===== src/rtl/ones_event_tx.sv =====
// Serial event-token transmitter. A request carries a count of ones and the
// number of zero cycles between them. The block plays the ones out on `data`,
// flags every GROUP-th one sent since reset on `group_mark`, then pulses
// `done` for one cycle. Every output is a flop, so no input reaches an output
// combinationally.
module ones_event_tx #(
  parameter int CNT_W = 8,
  parameter int GAP_W = 4,
  parameter int GROUP = 4
) (
  input  logic             clk,
  input  logic             rst,
  input  logic             req_valid,
  output logic             req_ready,
  input  logic [CNT_W-1:0] req_count,
  input  logic [GAP_W-1:0] req_gap,
  output logic             data,
  output logic             group_mark,
  output logic             busy,
  output logic             done
);

  localparam int GRP_W = (GROUP > 2) ? $clog2(GROUP) : 1;
  localparam logic [GRP_W-1:0] GRP_LAST = GRP_W'(GROUP - 1);

  typedef enum logic [1:0] {
    S_IDLE = 2'd0,
    S_ONE  = 2'd1,
    S_GAP  = 2'd2,
    S_DONE = 2'd3
  } state_e;

  state_e           state_q, state_d;
  logic [CNT_W-1:0] rem_q, rem_d;          // ones still to send
  logic [GAP_W-1:0] gap_lat_q, gap_lat_d;  // gap latched at accept
  logic [GAP_W-1:0] gap_cnt_q, gap_cnt_d;  // zero cycles left in this gap
  logic [GRP_W-1:0] grp_q, grp_d;          // ones sent since reset, mod GROUP

  logic data_q, data_d;
  logic group_mark_q, group_mark_d;
  logic busy_q, busy_d;
  logic done_q, done_d;
  logic req_ready_q, req_ready_d;

  // Next-state, counter and output decode for the burst sequencer.
  always_comb begin
    // NOTE: every variable gets a default up front so no path leaves it
    // unassigned; otherwise synthesis would infer a latch.
    state_d   = state_q;
    rem_d     = rem_q;
    gap_lat_d = gap_lat_q;
    gap_cnt_d = gap_cnt_q;
    grp_d     = grp_q;

    unique case (state_q)
      S_IDLE: begin
        if (req_valid) begin
          rem_d     = req_count;
          gap_lat_d = req_gap;
          state_d   = (req_count == '0) ? S_DONE : S_ONE;
        end
      end

      S_ONE: begin
        // The one being sent now was flagged from grp_q on entry; advance
        // the group counter as it leaves so the next one sees the new value.
        rem_d = rem_q - CNT_W'(1);
        grp_d = (grp_q == GRP_LAST) ? '0 : grp_q + GRP_W'(1);
        if (rem_d == '0) begin
          state_d = S_DONE;
        end else if (gap_lat_q == '0) begin
          state_d = S_ONE;
        end else begin
          state_d   = S_GAP;
          gap_cnt_d = gap_lat_q;
        end
      end

      S_GAP: begin
        if (gap_cnt_q <= GAP_W'(1)) begin
          gap_cnt_d = '0;
          state_d   = S_ONE;
        end else begin
          gap_cnt_d = gap_cnt_q - GAP_W'(1);
        end
      end

      S_DONE: begin
        state_d = S_IDLE;
      end

      default: begin
        state_d = S_IDLE;
      end
    endcase

    // Outputs are registered copies of what the next state implies, so they
    // line up with state_q in the cycle they describe.
    data_d       = (state_d == S_ONE);
    group_mark_d = (state_d == S_ONE) && (grp_d == GRP_LAST);
    busy_d       = (state_d != S_IDLE);
    done_d       = (state_d == S_DONE);
    req_ready_d  = (state_d == S_IDLE);
  end

  // State, counters and registered outputs; reset aborts any burst at once.
  always_ff @(posedge clk or negedge rst) begin
    if (!rst) begin
      state_q      <= S_IDLE;
      rem_q        <= '0;
      gap_lat_q    <= '0;
      gap_cnt_q    <= '0;
      grp_q        <= '0;
      data_q       <= 1'b0;
      group_mark_q <= 1'b0;
      busy_q       <= 1'b0;
      done_q       <= 1'b0;
      req_ready_q  <= 1'b1;
    end else begin
      // NOTE: non-blocking assignments so every flop samples the values from
      // before this edge, independent of statement order.
      state_q      <= state_d;
      rem_q        <= rem_d;
      gap_lat_q    <= gap_lat_d;
      gap_cnt_q    <= gap_cnt_d;
      grp_q        <= grp_d;
      data_q       <= data_d;
      group_mark_q <= group_mark_d;
      busy_q       <= busy_d;
      done_q       <= done_d;
      req_ready_q  <= req_ready_d;
    end
  end

  assign data       = data_q;
  assign group_mark = group_mark_q;
  assign busy       = busy_q;
  assign done       = done_q;
  assign req_ready  = req_ready_q;

endmodule

===== config.mk =====
export PLATFORM = asap7
export DESIGN_NAME = ones_event_tx
export DESIGN_NICKNAME = d
export VERILOG_FILES = /design/src/rtl/ones_event_tx.sv
export SDC_FILE = /design/constraint.sdc
export NUM_CORES = 1
export LEC_CHECK = 0
export BUFFER_PORTS_ARGS = -buffer_cell BUFx2_ASAP7_75t_R
export CORE_MARGIN = 1
export CORE_UTILIZATION = 50
export CORNER = WC
export DETAILED_ROUTE_END_ITERATION = 10
export GPL_ROUTABILITY_DRIVEN = 1
export PLACE_DENSITY = 0.84
export SLEW_MARGIN = 5
export SYNTH_ARGS = -nofsm -noshare
export SYNTH_HDL_FRONTEND = slang
export SYNTH_SLANG_ARGS = --single-unit

===== constraint.sdc =====
# times in ps, capacitances in fF
create_clock -name clk -period 614 [get_ports clk]
set_clock_uncertainty 10 [all_clocks]
set_input_delay 122.8 -clock clk [delete_from_list [all_inputs] [get_ports clk]]
set_output_delay 122.8 -clock clk [all_outputs]
set_load 2 [all_outputs]

### Word-level counts from Yosys, hierarchy flattened

Index checks and enable logic that the tools add are counted.

* multiplexer cells: 14
* order comparisons: 1
* add/subtract/negate cells: 3
* reductions and logical operators: 12
* equal/unequal tests: 10

Operators by type and width (number)
* logical NOT 8 bit: 2
* case mux 8 bit (2 select lines): 1
* two-way mux 2 bit: 7
* two-way mux 4 bit: 3
* == test 2 bit, second input constant: 5
* two-way mux 8 bit: 1
* case mux 2 bit (4 select lines): 1
* case mux 4 bit (2 select lines): 1
* subtractor 8 x 1 -> 8 bit, second input constant: 1
* inequality test 2 bit, second input constant: 3
* nonzero test 2 bit: 3
* == test 2 x 1 -> 1 bit, second input constant: 2
* <= comparator 4 x 1 -> 1 bit, second input constant: 1
* logical NOT 2 bit: 2
* logical NOT 4 bit: 1
* AND reduction 2 bit: 2
* subtractor 4 x 1 -> 4 bit, second input constant: 1
* AND reduction 3 bit: 1
* adder 2 x 1 -> 2 bit, second input constant: 1
* logical AND 1 bit: 1

* flip-flop bits (word level): 25
* input bits: 15
* word-level logic and storage cells: 50
* output and inout bits: 5

### Logic depth before layout (Yosys ltp)

Gate-level depths: netlist of run 1.

* depth in word-level cells: 6
* gate-level depth with buffers: 6
* depth with buffers taken out: 5

### Worst setup path after synthesis of run 1

Ideal clock, no wire load.

* path kind: register to register
* start: register rem_q[2]
* end: register gap_cnt_q[3]
* cell stages (with the launch flop): 6
* library setup time: 33.0 ps
* path slack: 228.0 ps
* required time: 571.0 ps
* path buffers: 1
* arrival: 343.0 ps
* cells stage by stage: DFFASRHQNx1 AND4x1 AND5x2 OR2x4 AO32x1 BUFx3

* cells in the longest elaborated chain, start to end: 4

RTL lines
* from (decl): RTL line 34 `logic [CNT_W-1:0] rem_q, rem_d;`
* from (signal assigned): RTL line 123 `rem_q <= rem_d;`
* subtractor 8 x 1 -> 8 bit: RTL line 67 `rem_d = rem_q - CNT_W'(1);`
* logical NOT 8 bit: RTL line 69 `if (rem_d == '0) begin`
* inequality test 2 bit (no line)
* AND reduction 3 bit (no line)
* to (signal assigned): RTL line 125 `gap_cnt_q <= gap_cnt_d;`
* to (decl): RTL line 36 `logic [GAP_W-1:0] gap_cnt_q, gap_cnt_d;`

No other way between the ends.
A chain may end at the register's enable or synchronous reset.

### Final worst setup path of run 1

* start: register state_q[0]
* end: register gap_cnt_q[1]

* cells in the longest elaborated chain, start to end: 3

RTL lines
* from (decl): RTL line 33 `state_e state_q, state_d;`
* from (signal assigned): RTL line 122 `state_q <= state_d;`
* == test 2 x 1 -> 1 bit or == test 2 bit (tied branches): RTL line 55 `unique case (state_q)`
* inequality test 2 bit (no line) or nonzero test 2 bit (tied branches)
* AND reduction 3 bit (no line)

Parallel ways exist; a longest one is shown, timed or not.

==> out/metrics.cfg, run 1 <==
[clock_network]
cts_tree = built
cts_num_sinks = 25
cts_setup_buffers = 0
ctsHoldBuffers = 0
cts_buffers = 3
clock_latency_ps = 73
clk_pin_slew_worst_paths_ps = 64
cts-root-buf = BUFx2
cts_resized = 0
cts_max_path_buffers = 2
ctsHtreeMaxLevel = 1

[cells_and_area]
area_growth_pct = 16.0
nFillCells = 250
n_antenna_cell = 0
design_area_um2 = 25.3
seqCellArea_um2 = 9.48
drive_gt1_frac = 0.275
post-route-util = 0.598
final_nets = 205
finalNonFillerCells = 237
multi_input_area_um2 = 10.6

[sta]
slew_viol_final = 0
slew_headroom = 0.440
setup_viol = 0
hold_viol_final = 0
tightest_slew_ps = 179
rsz0062_at_grt = no
period_needed_ps = 507
fmax_mhz = 1970
tns_ps = 0
fin_crit_sh = 0.826

[floorplanning]
row_count = 24
io_pins = 20
fp.dieH_um = 8.60
coreArea_um2 = 42.3
die_x_um = 8.60
die_area_um2 = 74.0
initial_core_util = 0.515

[pwr]
p_leak_nw = 271
power_density_nw_per_um2 = 1760
ir_worst_vdd_uv = 651

[status]
outcome = completed

[grt]
grt_usage = 0.0682
globalRouteOverflowTotal = 0
grt_max_degree = 26
grt_pass1_wl_um = 665
grt_pass1_vias = 1547

[synthesis]
synth-warning-count = 1
synth_top_cells_by_area = DFFASRHQNx1 43%, AO21x1 4.0%, INVx1 3.8%
yosysTopAreaCellShare = 0.434
synth_top_area_cell = DFFASRHQNx1
synthArstFlopShare = 1.00
yosys.cell_types.count = 34
syn_area_per_cell_um2 = 0.145
ys_seq_area_frac = 0.434
syn_inst = 150
synth_ff_type = DFFASRHQNx1
synth-seq-cells = 25
syn-cell-area_um2 = 21.8

[detailed_routing]
ant_nets = 0
m3_length_um = 200
wl_m2_um = 141
first_iter_violations = 40
wl_m4_um = 35
wirelength_um = 394
wl_per_cell_um = 1.66
viasPerCell = 6.60
routed-via-count = 1564
firstDrtPassIters = 3
drcViolationCount = 0

[setup_path]
reg2reg_from = state_q[0]
arrival_ps = 547
r2r_slack_ps = 107
rr_endpoint = gap_cnt_q[1]
crit_type = flop to flop
crit_path_start = state_q[0]
worstSetupEndpoint = gap_cnt_q[1]
cpPeakStageDelay_ps = 172
crit_path_top_delay_cell = DFFASRHQNx1
rr_worst_depth = 4
crit_required_ps = 653
crit_chain = INVx1 > NAND2x1 > AO32x1 > AO211x2
cp-start-kind = flop
critPathCaptureType = flop
crit_fanout = 14

[flow_run]
maxCapViolCount = 0

[placement]
dp.cells = 233
gp_congestion = 0.497
placed_area_um2 = 25.0
portBuffers = 19
hpwl_um = 301

[worst_hold_path]
hp-class = input port to async pin

==> routing by layer <==
layer,vias up,track usage,part of all wire
M7,-,0,0
M6,0,0,0
M5,0,0.0270,0.043
M4,16,0.0165,0.089
M3,86,0.135,0.51
M2,873,0.152,0.36
M1,589,-,-
==> worst max-delay path, delay by kind of cell (launching register included) <==
| kind | cells | cell delay [ps] |
|---|---|---|
| buffers and inverters | 1 | 102 |
| AND/OR/NAND/NOR | 1 | 103 |
| AO/OA/AOI/OAI | 2 | 94 |
| flip-flops | 1 | 172 |
==> cell usage after synthesis (5+ instances only) <==
master / n
AND2x2: 6
AO21x1: 10
OR3x1: 7
AOI21x1: 7
OA211x2: 5
AND3x1: 7
INVx1: 19
AND4x1: 6
NAND2x1: 5
OAI21x1: 7
OA21x2: 5
DFFASRHQNx1: 25
BUFx2: 6
==> flip-flops by register name, summed over array words and instances (netlist names) <==
register and cells:
busy 1, data 1, done 1, gap_cnt_q 4, gap_lat_q 4, group_mark 1
grp_q 2, rem_q 8, req_ready 1, state_q 2
==> power by group <==
| group | leakage [nW] | switching, mW | internal [mW] | total, mW |
|---|---|---|---|---|
| combinational | 210 | 0.00235 | 0.00115 | 0.00371 |
| clock | 3.77 | 0.0108 | 0.00519 | 0.0160 |
| sequential | 57.0 | 0 | 0.0248 | 0.0248 |
==> layout make-up <==
class,count,share of cell area
Tie cell,25,0.0432
Tap cell,48,0.0553
Timing Repair Buffer,20,0.0576
Inverter,21,0.0386
Multi-Input combinational cell,94,0.419
Sequential cell,25,0.374
Clock buffer,4,0.0115
==> per-stage QoR <==
step	worst slack [ps]	total power [mW]	hold slack, ps
5_1_grt	83.9	0.0464	53.3
3_3_place_gp	135	0.0293	79.9
6_report	107	0.0445	54.1
4_1_cts	112	0.0449	56.5
2_1_floorplan	228	0.0271	70.0
3_5_place_dp	119	0.0293	82.6
==> worst min-delay path by stage <==
stage                          start      endpoint  cells past startpoint  slack [ps]
final                            rst  gap_lat_q[0]                      1          54
after global routing      req_gap[2]  gap_lat_q[2]                      2          53
after CTS                        rst  gap_lat_q[0]                      1          57
after detailed placement    rem_q[4]      rem_q[4]                      1          83
after global placement      rem_q[4]      rem_q[4]                      1          80
after floorplan                  rst     req_ready                      0          70
==> placed cells by master, fill, tap and decap left out, drive strengths merged, types with 2 or more instances in the layout <==
cell / netlist / layout
AO21: 10 / 10
AND4: 7 / 7
OA211: 5 / 5
DFFASRHQN: 25 / 25
NAND2: 5 / 5
INV: 21 / 21
AND2: 6 / 6
OAI22: 2 / 2
OA21: 5 / 5
AND5: 3 / 3
TIEHI: 1 / 25
OR3: 7 / 7
OR4: 2 / 2
BUF: 9 / 24
OR2: 2 / 2
AOI21: 7 / 7
NOR2: 3 / 3
AO221: 2 / 2
AO32: 3 / 3
AND3: 7 / 7
AOI22: 3 / 3
OAI21: 7 / 7
OA22: 2 / 2
NOR3: 2 / 2
==> logic make-up (layout without fill, tap and decap cells) <==
group           after synthesis  after routing  share of synthesized area
compound gates               48             48                      0.263
xor+xnor                      1              1                    0.00735
buf+inv                      30             45                     0.0769
flops                        25             25                      0.434
other cells                   1             25                    0.00201
simple gates                 45             45                      0.217
(Power assumes the default switching activity.)
==> run 2, diff against run 1 <==
ABC_AREA = 1   (was unset)
clock period = 520 ps   (was 614 ps; I/O delays follow)
==> out/metrics.cfg, run 2 <==
[sta]
tightest_slew_ps = 170  ; -9.41 ps
fin_crit_sh = 0.821  ; -0.00480
fmax_mhz = 2340  ; +19%
setup_viol = 0  ; unchanged
slew_headroom = 0.470  ; +0.0294
tns_ps = 0  ; unchanged
period_needed_ps = 427  ; -80.2 ps
hold_viol_final = 0  ; unchanged
slew_viol_final = 0  ; unchanged
rsz0062_at_grt = no

[cells_and_area]
n_antenna_cell = 0  ; unchanged
drive_gt1_frac = 0.271  ; -0.00370
final_cell_mix = 25 x INVx1, 25 x DFFASRHQNx1, 25 x TIEHIx1, 24 x BUFx2, 23 x NAND2x1
post-route-util = 0.612  ; +0.0143
top_register = rem_q
area_growth_pct = 17.7
final_nets = 226  ; +10%
largest_reg_flops = 8  ; unchanged
reg_top3 = rem_q: 8 flops, gap_cnt_q: 4 flops, gap_lat_q: 4 flops

[setup_path]
cp-start-kind = flop
crit_path_top_delay_cell = DFFASRHQNx1
cpPeakStageDelay_ps = 136  ; -37 ps
r2r_slack_ps = 93  ; -14 ps
crit_fanout = 4  ; -10
rr_endpoint = busy
critPathCaptureType = flop
crit_type = flop to flop
arrival_ps = 467  ; -80 ps
reg2reg_from = rem_q[0]
crit_chain = NAND2x2 > NOR2x1 > NAND3x1 > NAND2x1 > OAI21x1 > AOI21x1 > INVx3 > NOR2x2 > INVx4
crit_required_ps = 559  ; -94 ps
rr_worst_depth = 9  ; +5

[floorplanning]
die_x_um = 8.69  ; +1.0%
fp.dieH_um = 8.69  ; +1.0%
io_pins = 20  ; unchanged
row_count = 24  ; unchanged
initial_core_util = 0.520  ; +0.00482
die_area_um2 = 75.5  ; +2.0%
coreArea_um2 = 43.0  ; +1.7%

[worst_hold_path]
hp-class = input port to async pin

[grt]
grt_usage = 0.0593  ; -0.00882
globalRouteOverflowTotal = 0  ; unchanged
grt_max_degree = 26  ; unchanged
grt_pass1_vias = 1353  ; -13%
grt_pass1_wl_um = 591  ; -11%

[clock_network]
ctsHoldBuffers = 0  ; unchanged
ctsHtreeMaxLevel = 1  ; unchanged
cts_tree = built
cts_resized = 0  ; unchanged
cts_num_sinks = 25  ; unchanged
cts_setup_buffers = 0  ; unchanged
cts-root-buf = BUFx2
cts_max_path_buffers = 2  ; unchanged
cts_buffers = 3  ; unchanged
clk_pin_slew_worst_paths_ps = 64  ; about the same
clock_latency_ps = 73  ; about the same

[pwr]
power_mw = 0.0564  ; +27%
pwr-share-seq = 0.589  ; +0.032
p_switching_mw = 0.0156  ; +18%
ir_worst_vdd_uv = 700  ; +7.5%
internal_power_mw = 0.0406  ; +30%
power.share.switching = 0.276  ; -0.0198
p_comb_frac = 0.075  ; -0.008
clkPwrFrac = 0.336  ; -0.023
p_leak_nw = 304  ; +12%
power_density_nw_per_um2 = 2140  ; +22%

[synthesis]
synth-seq-cells = 25  ; unchanged
ys_seq_area_frac = 0.423  ; -0.0110
synth-warning-count = 1  ; unchanged
synth_top_cells_by_area = DFFASRHQNx1 42%, NAND2x1 9.0%, AO21x1 5.5%
synth_ff_type = DFFASRHQNx1
syn_area_per_cell_um2 = 0.136  ; -6.7%
yosys-top-cells-count = 25 x DFFASRHQNx1, 25 x INVx1, 23 x NAND2x1
synth_top_area_cell = DFFASRHQNx1
yosys.cell_types.count = 31  ; -8.8%
yosysTopAreaCellShare = 0.423  ; -0.0110
synthArstFlopShare = 1.00  ; unchanged
syn_inst = 165  ; +10%
syn-cell-area_um2 = 22.4  ; +2.6%

[placement]
portBuffers = 19  ; unchanged
gp_congestion = 0.486  ; -2.2%
hpwl_um = 276  ; -8.5%

[detailed_routing]
ant_nets = 0  ; unchanged
wl_per_cell_um = 1.33  ; -20%
wirelength_um = 344  ; -13%
first_iter_violations = 8  ; -80%
firstDrtPassIters = 2  ; -1
routed-via-count = 1455  ; -7.0%
drcViolationCount = 0  ; unchanged
viasPerCell = 5.64  ; -15%

[flow_run]
maxCapViolCount = 0  ; unchanged

[status]
outcome = completed

[run 2: cell count changes after synthesis, sizes merged, moves of 4 or more]
cell   before  now
OA211       5    1
BUF         9    3
NAND2       5   25
XOR2        0    5
INV        21   33
NOR2        3   14
AND4        7    2
AO21       10   14
OR3         7    3
[run 2: through the flow]
stage | cell area (um^2) | setup WS (ps) | std cells | hold slack, ps
after floorplan | 23.4 | 119 | 189 | 51.2
after global placement | 26.1 | 106 | 254 | 85.6
after detailed placement | 26.1 | 101 | 254 | 87.2
after CTS | 26.3 | 91.6 | 258 | 37.0
after global routing | 26.3 | 76.3 | 258 | 34.0
final | 26.3 | 92.9 | 258 | 35.4
[run 2: how the worst max path moves through the flow]
stage	cells after the start	slack (ps)	end	from
2_1_floorplan	9	119	busy	rem_q[0]
3_3_place_gp	9	106	busy	rem_q[0]
3_5_place_dp	9	101	busy	rem_q[0]
4_1_cts	9	92	busy	rem_q[0]
5_1_grt	9	76	busy	rem_q[0]
6_report	9	93	busy	rem_q[0]
[run 2: routing by layer]
layer / GRT usage / vias to the layer above / routed length [um]
M1: - / 580 / -
M2: 0.139 / 814 / 141
M3: 0.115 / 49 / 169
M4: 0.0146 / 12 / 21
M5: 0.0209 / 0 / 12
M6: 0 / 0 / 0
M7: 0 / - / 0
[run 2: logic make-up after synthesis]
group,count (synthesis),share of synthesized area
AO/OA/AOI/OAI,39,0.188
XOR/XNOR,5,0.0365
other,1,0.00195
buffers and inverters,36,0.0840
AND/OR/NAND/NOR,59,0.266
flip-flops,25,0.423
[run 2: final cells by class]
class | instances | area (um^2)
Inverter | 33 | 1.65
Clock buffer | 4 | 0.292
Sequential cell | 25 | 9.48
Timing Repair Buffer | 20 | 1.46
Tie cell | 25 | 1.09
Tap cell | 48 | 1.40
Fill cell | 264 | 16.7
Multi-Input combinational cell | 103 | 11.0
[run 2: worst max-delay path: cells and delay by family, from the launching register on]
family | cells | cell delay (ps)
AO/OA/AOI/OAI | 2 | 63
flip-flops | 1 | 136
buffers and inverters | 2 | 41
AND/OR/NAND/NOR | 5 | 153
[run 2: power groups by stage]
stage | Clock, mW | Sequential [mW] | Combinational (mW)
after floorplan | 0 | 0.0343 | 0.00159
after global placement | 0 | 0.0343 | 0.00418
after detailed placement | 0 | 0.0343 | 0.00419
after CTS | 0.0194 | 0.0332 | 0.00420
after global routing | 0.0206 | 0.0332 | 0.00450
final | 0.0190 | 0.0332 | 0.00422
==> run 3, diff against run 2 <==
clock period = 400 ps   (was 520 ps; I/O delays follow)
==> out/metrics.cfg, run 3 (synthesis results as in run 2) <==
[clock_network]
cts_tree = built
cts_num_sinks = 25  ; unchanged
ctsHoldBuffers = 0  ; unchanged
cts_buffers = 3  ; unchanged
clock_latency_ps = 75  ; +2 ps
cts_max_path_buffers = 2  ; unchanged
ctsHtreeMaxLevel = 1  ; unchanged
clk_pin_slew_worst_paths_ps = 67  ; +3 ps
cts-root-buf = BUFx2

[cells_and_area]
area_growth_pct = 24.8
final_cell_mix = 36 x BUFx2, 25 x INVx1, 25 x DFFASRHQNx1, 25 x TIEHIx1, 22 x NAND2x1
reg_top3 = rem_q: 8 flops, gap_cnt_q: 4 flops, gap_lat_q: 4 flops
top_register = rem_q
largest_reg_flops = 8  ; unchanged
seqCellArea_um2 = 9.48  ; unchanged
final_nets = 244  ; +8.0%
multi_input_area_um2 = 11.0  ; +0.53%
nFillCells = 250  ; -5.3%
drive_gt1_frac = 0.333  ; +0.0619
n_antenna_cell = 0  ; unchanged
post-route-util = 0.649  ; +0.0366
final_common_cell = BUFx2

[detailed_routing]
wl_m4_um = 28  ; +33%
m3_length_um = 189  ; +12%
routed-via-count = 1493  ; +2.6%
wl_per_cell_um = 1.35  ; +1.4%
ant_nets = 0  ; unchanged
first_iter_violations = 22  ; +14
drcViolationCount = 0  ; unchanged
wl_m2_um = 143  ; +1.4%
viasPerCell = 5.41  ; -4.1%
firstDrtPassIters = 3  ; +1
topRoutingLayerUsed = M5
wirelength_um = 373  ; +8.4%

[pwr]
p_comb_frac = 0.069  ; -0.006
ir_worst_vdd_uv = 1030  ; +47%
power_density_nw_per_um2 = 2880  ; +34%
pwr-share-seq = 0.538  ; -0.051
internal_power_mw = 0.0591  ; +46%
p_leak_nw = 344  ; +13%
p_switching_mw = 0.0208  ; +34%
power.share.switching = 0.260  ; -0.0162
clkPwrFrac = 0.393  ; +0.057

[sta]
slew_viol_final = 0  ; unchanged
rsz0062_at_grt = yes
fmax_mhz = 2470  ; +5.6%
period_needed_ps = 404  ; -22.8 ps
tightest_slew_ps = 177  ; +7.04 ps
worst_slack_ps = -4.28  ; -97.2 ps
fin_crit_sh = 1.01  ; +0.189
setup_viol = 7  ; +7
hold_viol_final = 0  ; unchanged
slew_headroom = 0.448  ; -0.0220
whs_ps = 9.24  ; -26.2 ps

[flow_run]
maxCapViolCount = 0  ; unchanged

[setup_path]
worstSetupEndpoint = group_mark
cp-start-kind = flop
rr_endpoint = group_mark
crit_type = flop to flop
crit_path_start = rem_q[4]
arrival_ps = 445  ; -22 ps
r2r_slack_ps = -4  ; -97 ps
critPathCaptureType = flop
crit_required_ps = 440  ; -119 ps
reg2reg_from = rem_q[4]
rr_worst_depth = 7  ; -2
crit_fanout = 4  ; unchanged

[grt]
grt_pass1_wl_um = 632  ; +6.9%
grt_usage = 0.0655  ; +0.00621
grt_pass1_vias = 1453  ; +7.4%
grt_max_degree = 26  ; unchanged
globalRouteOverflowTotal = 0  ; unchanged

[status]
outcome = complete, but fails checks
violations = negative setup slack

[floorplanning]
initial_core_util = 0.520  ; unchanged
fp.dieH_um = 8.69  ; unchanged
die_area_um2 = 75.5  ; unchanged
die_x_um = 8.69  ; unchanged
row_count = 24  ; unchanged
io_pins = 20  ; unchanged
coreArea_um2 = 43.0  ; unchanged

[placement]
portBuffers = 19  ; unchanged
gp_congestion = 0.499  ; +2.8%
hpwl_um = 300  ; +8.7%

[worst_hold_path]
hp-class = input port to async pin

==> run 3: changes by cell type in the layout (fill, tap and decap cells not counted), sizes merged <==
cell,delta
BUF,+18
==> run 3: critical path, cell delays in order, from the launching register on <==
cell and delay [ps]:
DFFASRHQNx1 130, INVx2 39, NOR3x2 35, XOR2x1 50
AOI21x1 28, OAI21x1 32, BUFx3 40, NOR3x1 16
==> run 3: layout make-up <==
| type | instances | area share |
|---|---|---|
| multi-input cells | 103 | 0.395 |
| flip-flops and latches | 25 | 0.339 |
| repair buffers | 38 | 0.102 |
| inverters | 33 | 0.0590 |
| well taps | 48 | 0.0501 |
| tie cells | 25 | 0.0392 |
| clock buffers | 4 | 0.0151 |
==> run 3: layer usage <==
layer | GRT usage | vias up
M6 | 0 | 0
M5 | 0.0260 | 0
M3 | 0.130 | 70
M4 | 0.0184 | 12
M7 | 0 | -
M1 | - | 617
M2 | 0.146 | 794
==> run 3: power by group through the flow <==
stage          Combinational (mW)  Sequential, mW  Clock, mW
6_report                  0.00550          0.0432     0.0316
5_1_grt                   0.00590          0.0432     0.0342
4_1_cts                   0.00545          0.0432     0.0323
3_5_place_dp              0.00542          0.0445          0
3_3_place_gp              0.00537          0.0445          0
2_1_floorplan             0.00200          0.0445          0
==> run 3: through the flow <==
stage	setup TNS [ps]	power, mW	area (um^2)	setup slack (ps)	cells
after floorplan	-1.46	0.0465	23.4	-1.46	189
after global placement	0	0.0499	27.0	0.703	267
after detailed placement	-9.05	0.0499	27.0	-4.43	267
after CTS	-15.4	0.0809	27.8	-4.80	275
after global routing	-134	0.0833	27.9	-16.1	276
final	-10.4	0.0803	27.9	-4.28	276
==> run 3: timing repair <==
action,in CTS,in global routing
setup buffers,4,1
pin swaps,10,2
cloned,0,0
gates resized for setup,4,1
endpoints found under the setup margin,10,10
==> run 3: worst min-delay path by stage <==
stage	start	to	slack (ps)	depth (start not counted)
CTS	rst	grp_q[1]	11	1
detailed placement	rem_q[5]	rem_q[5]	97	1
global route	req_gap[1]	gap_lat_q[1]	7	2
finish	rst	busy	9	1
global placement	rem_q[5]	rem_q[5]	98	1
floorplan	rst	req_ready	27	0
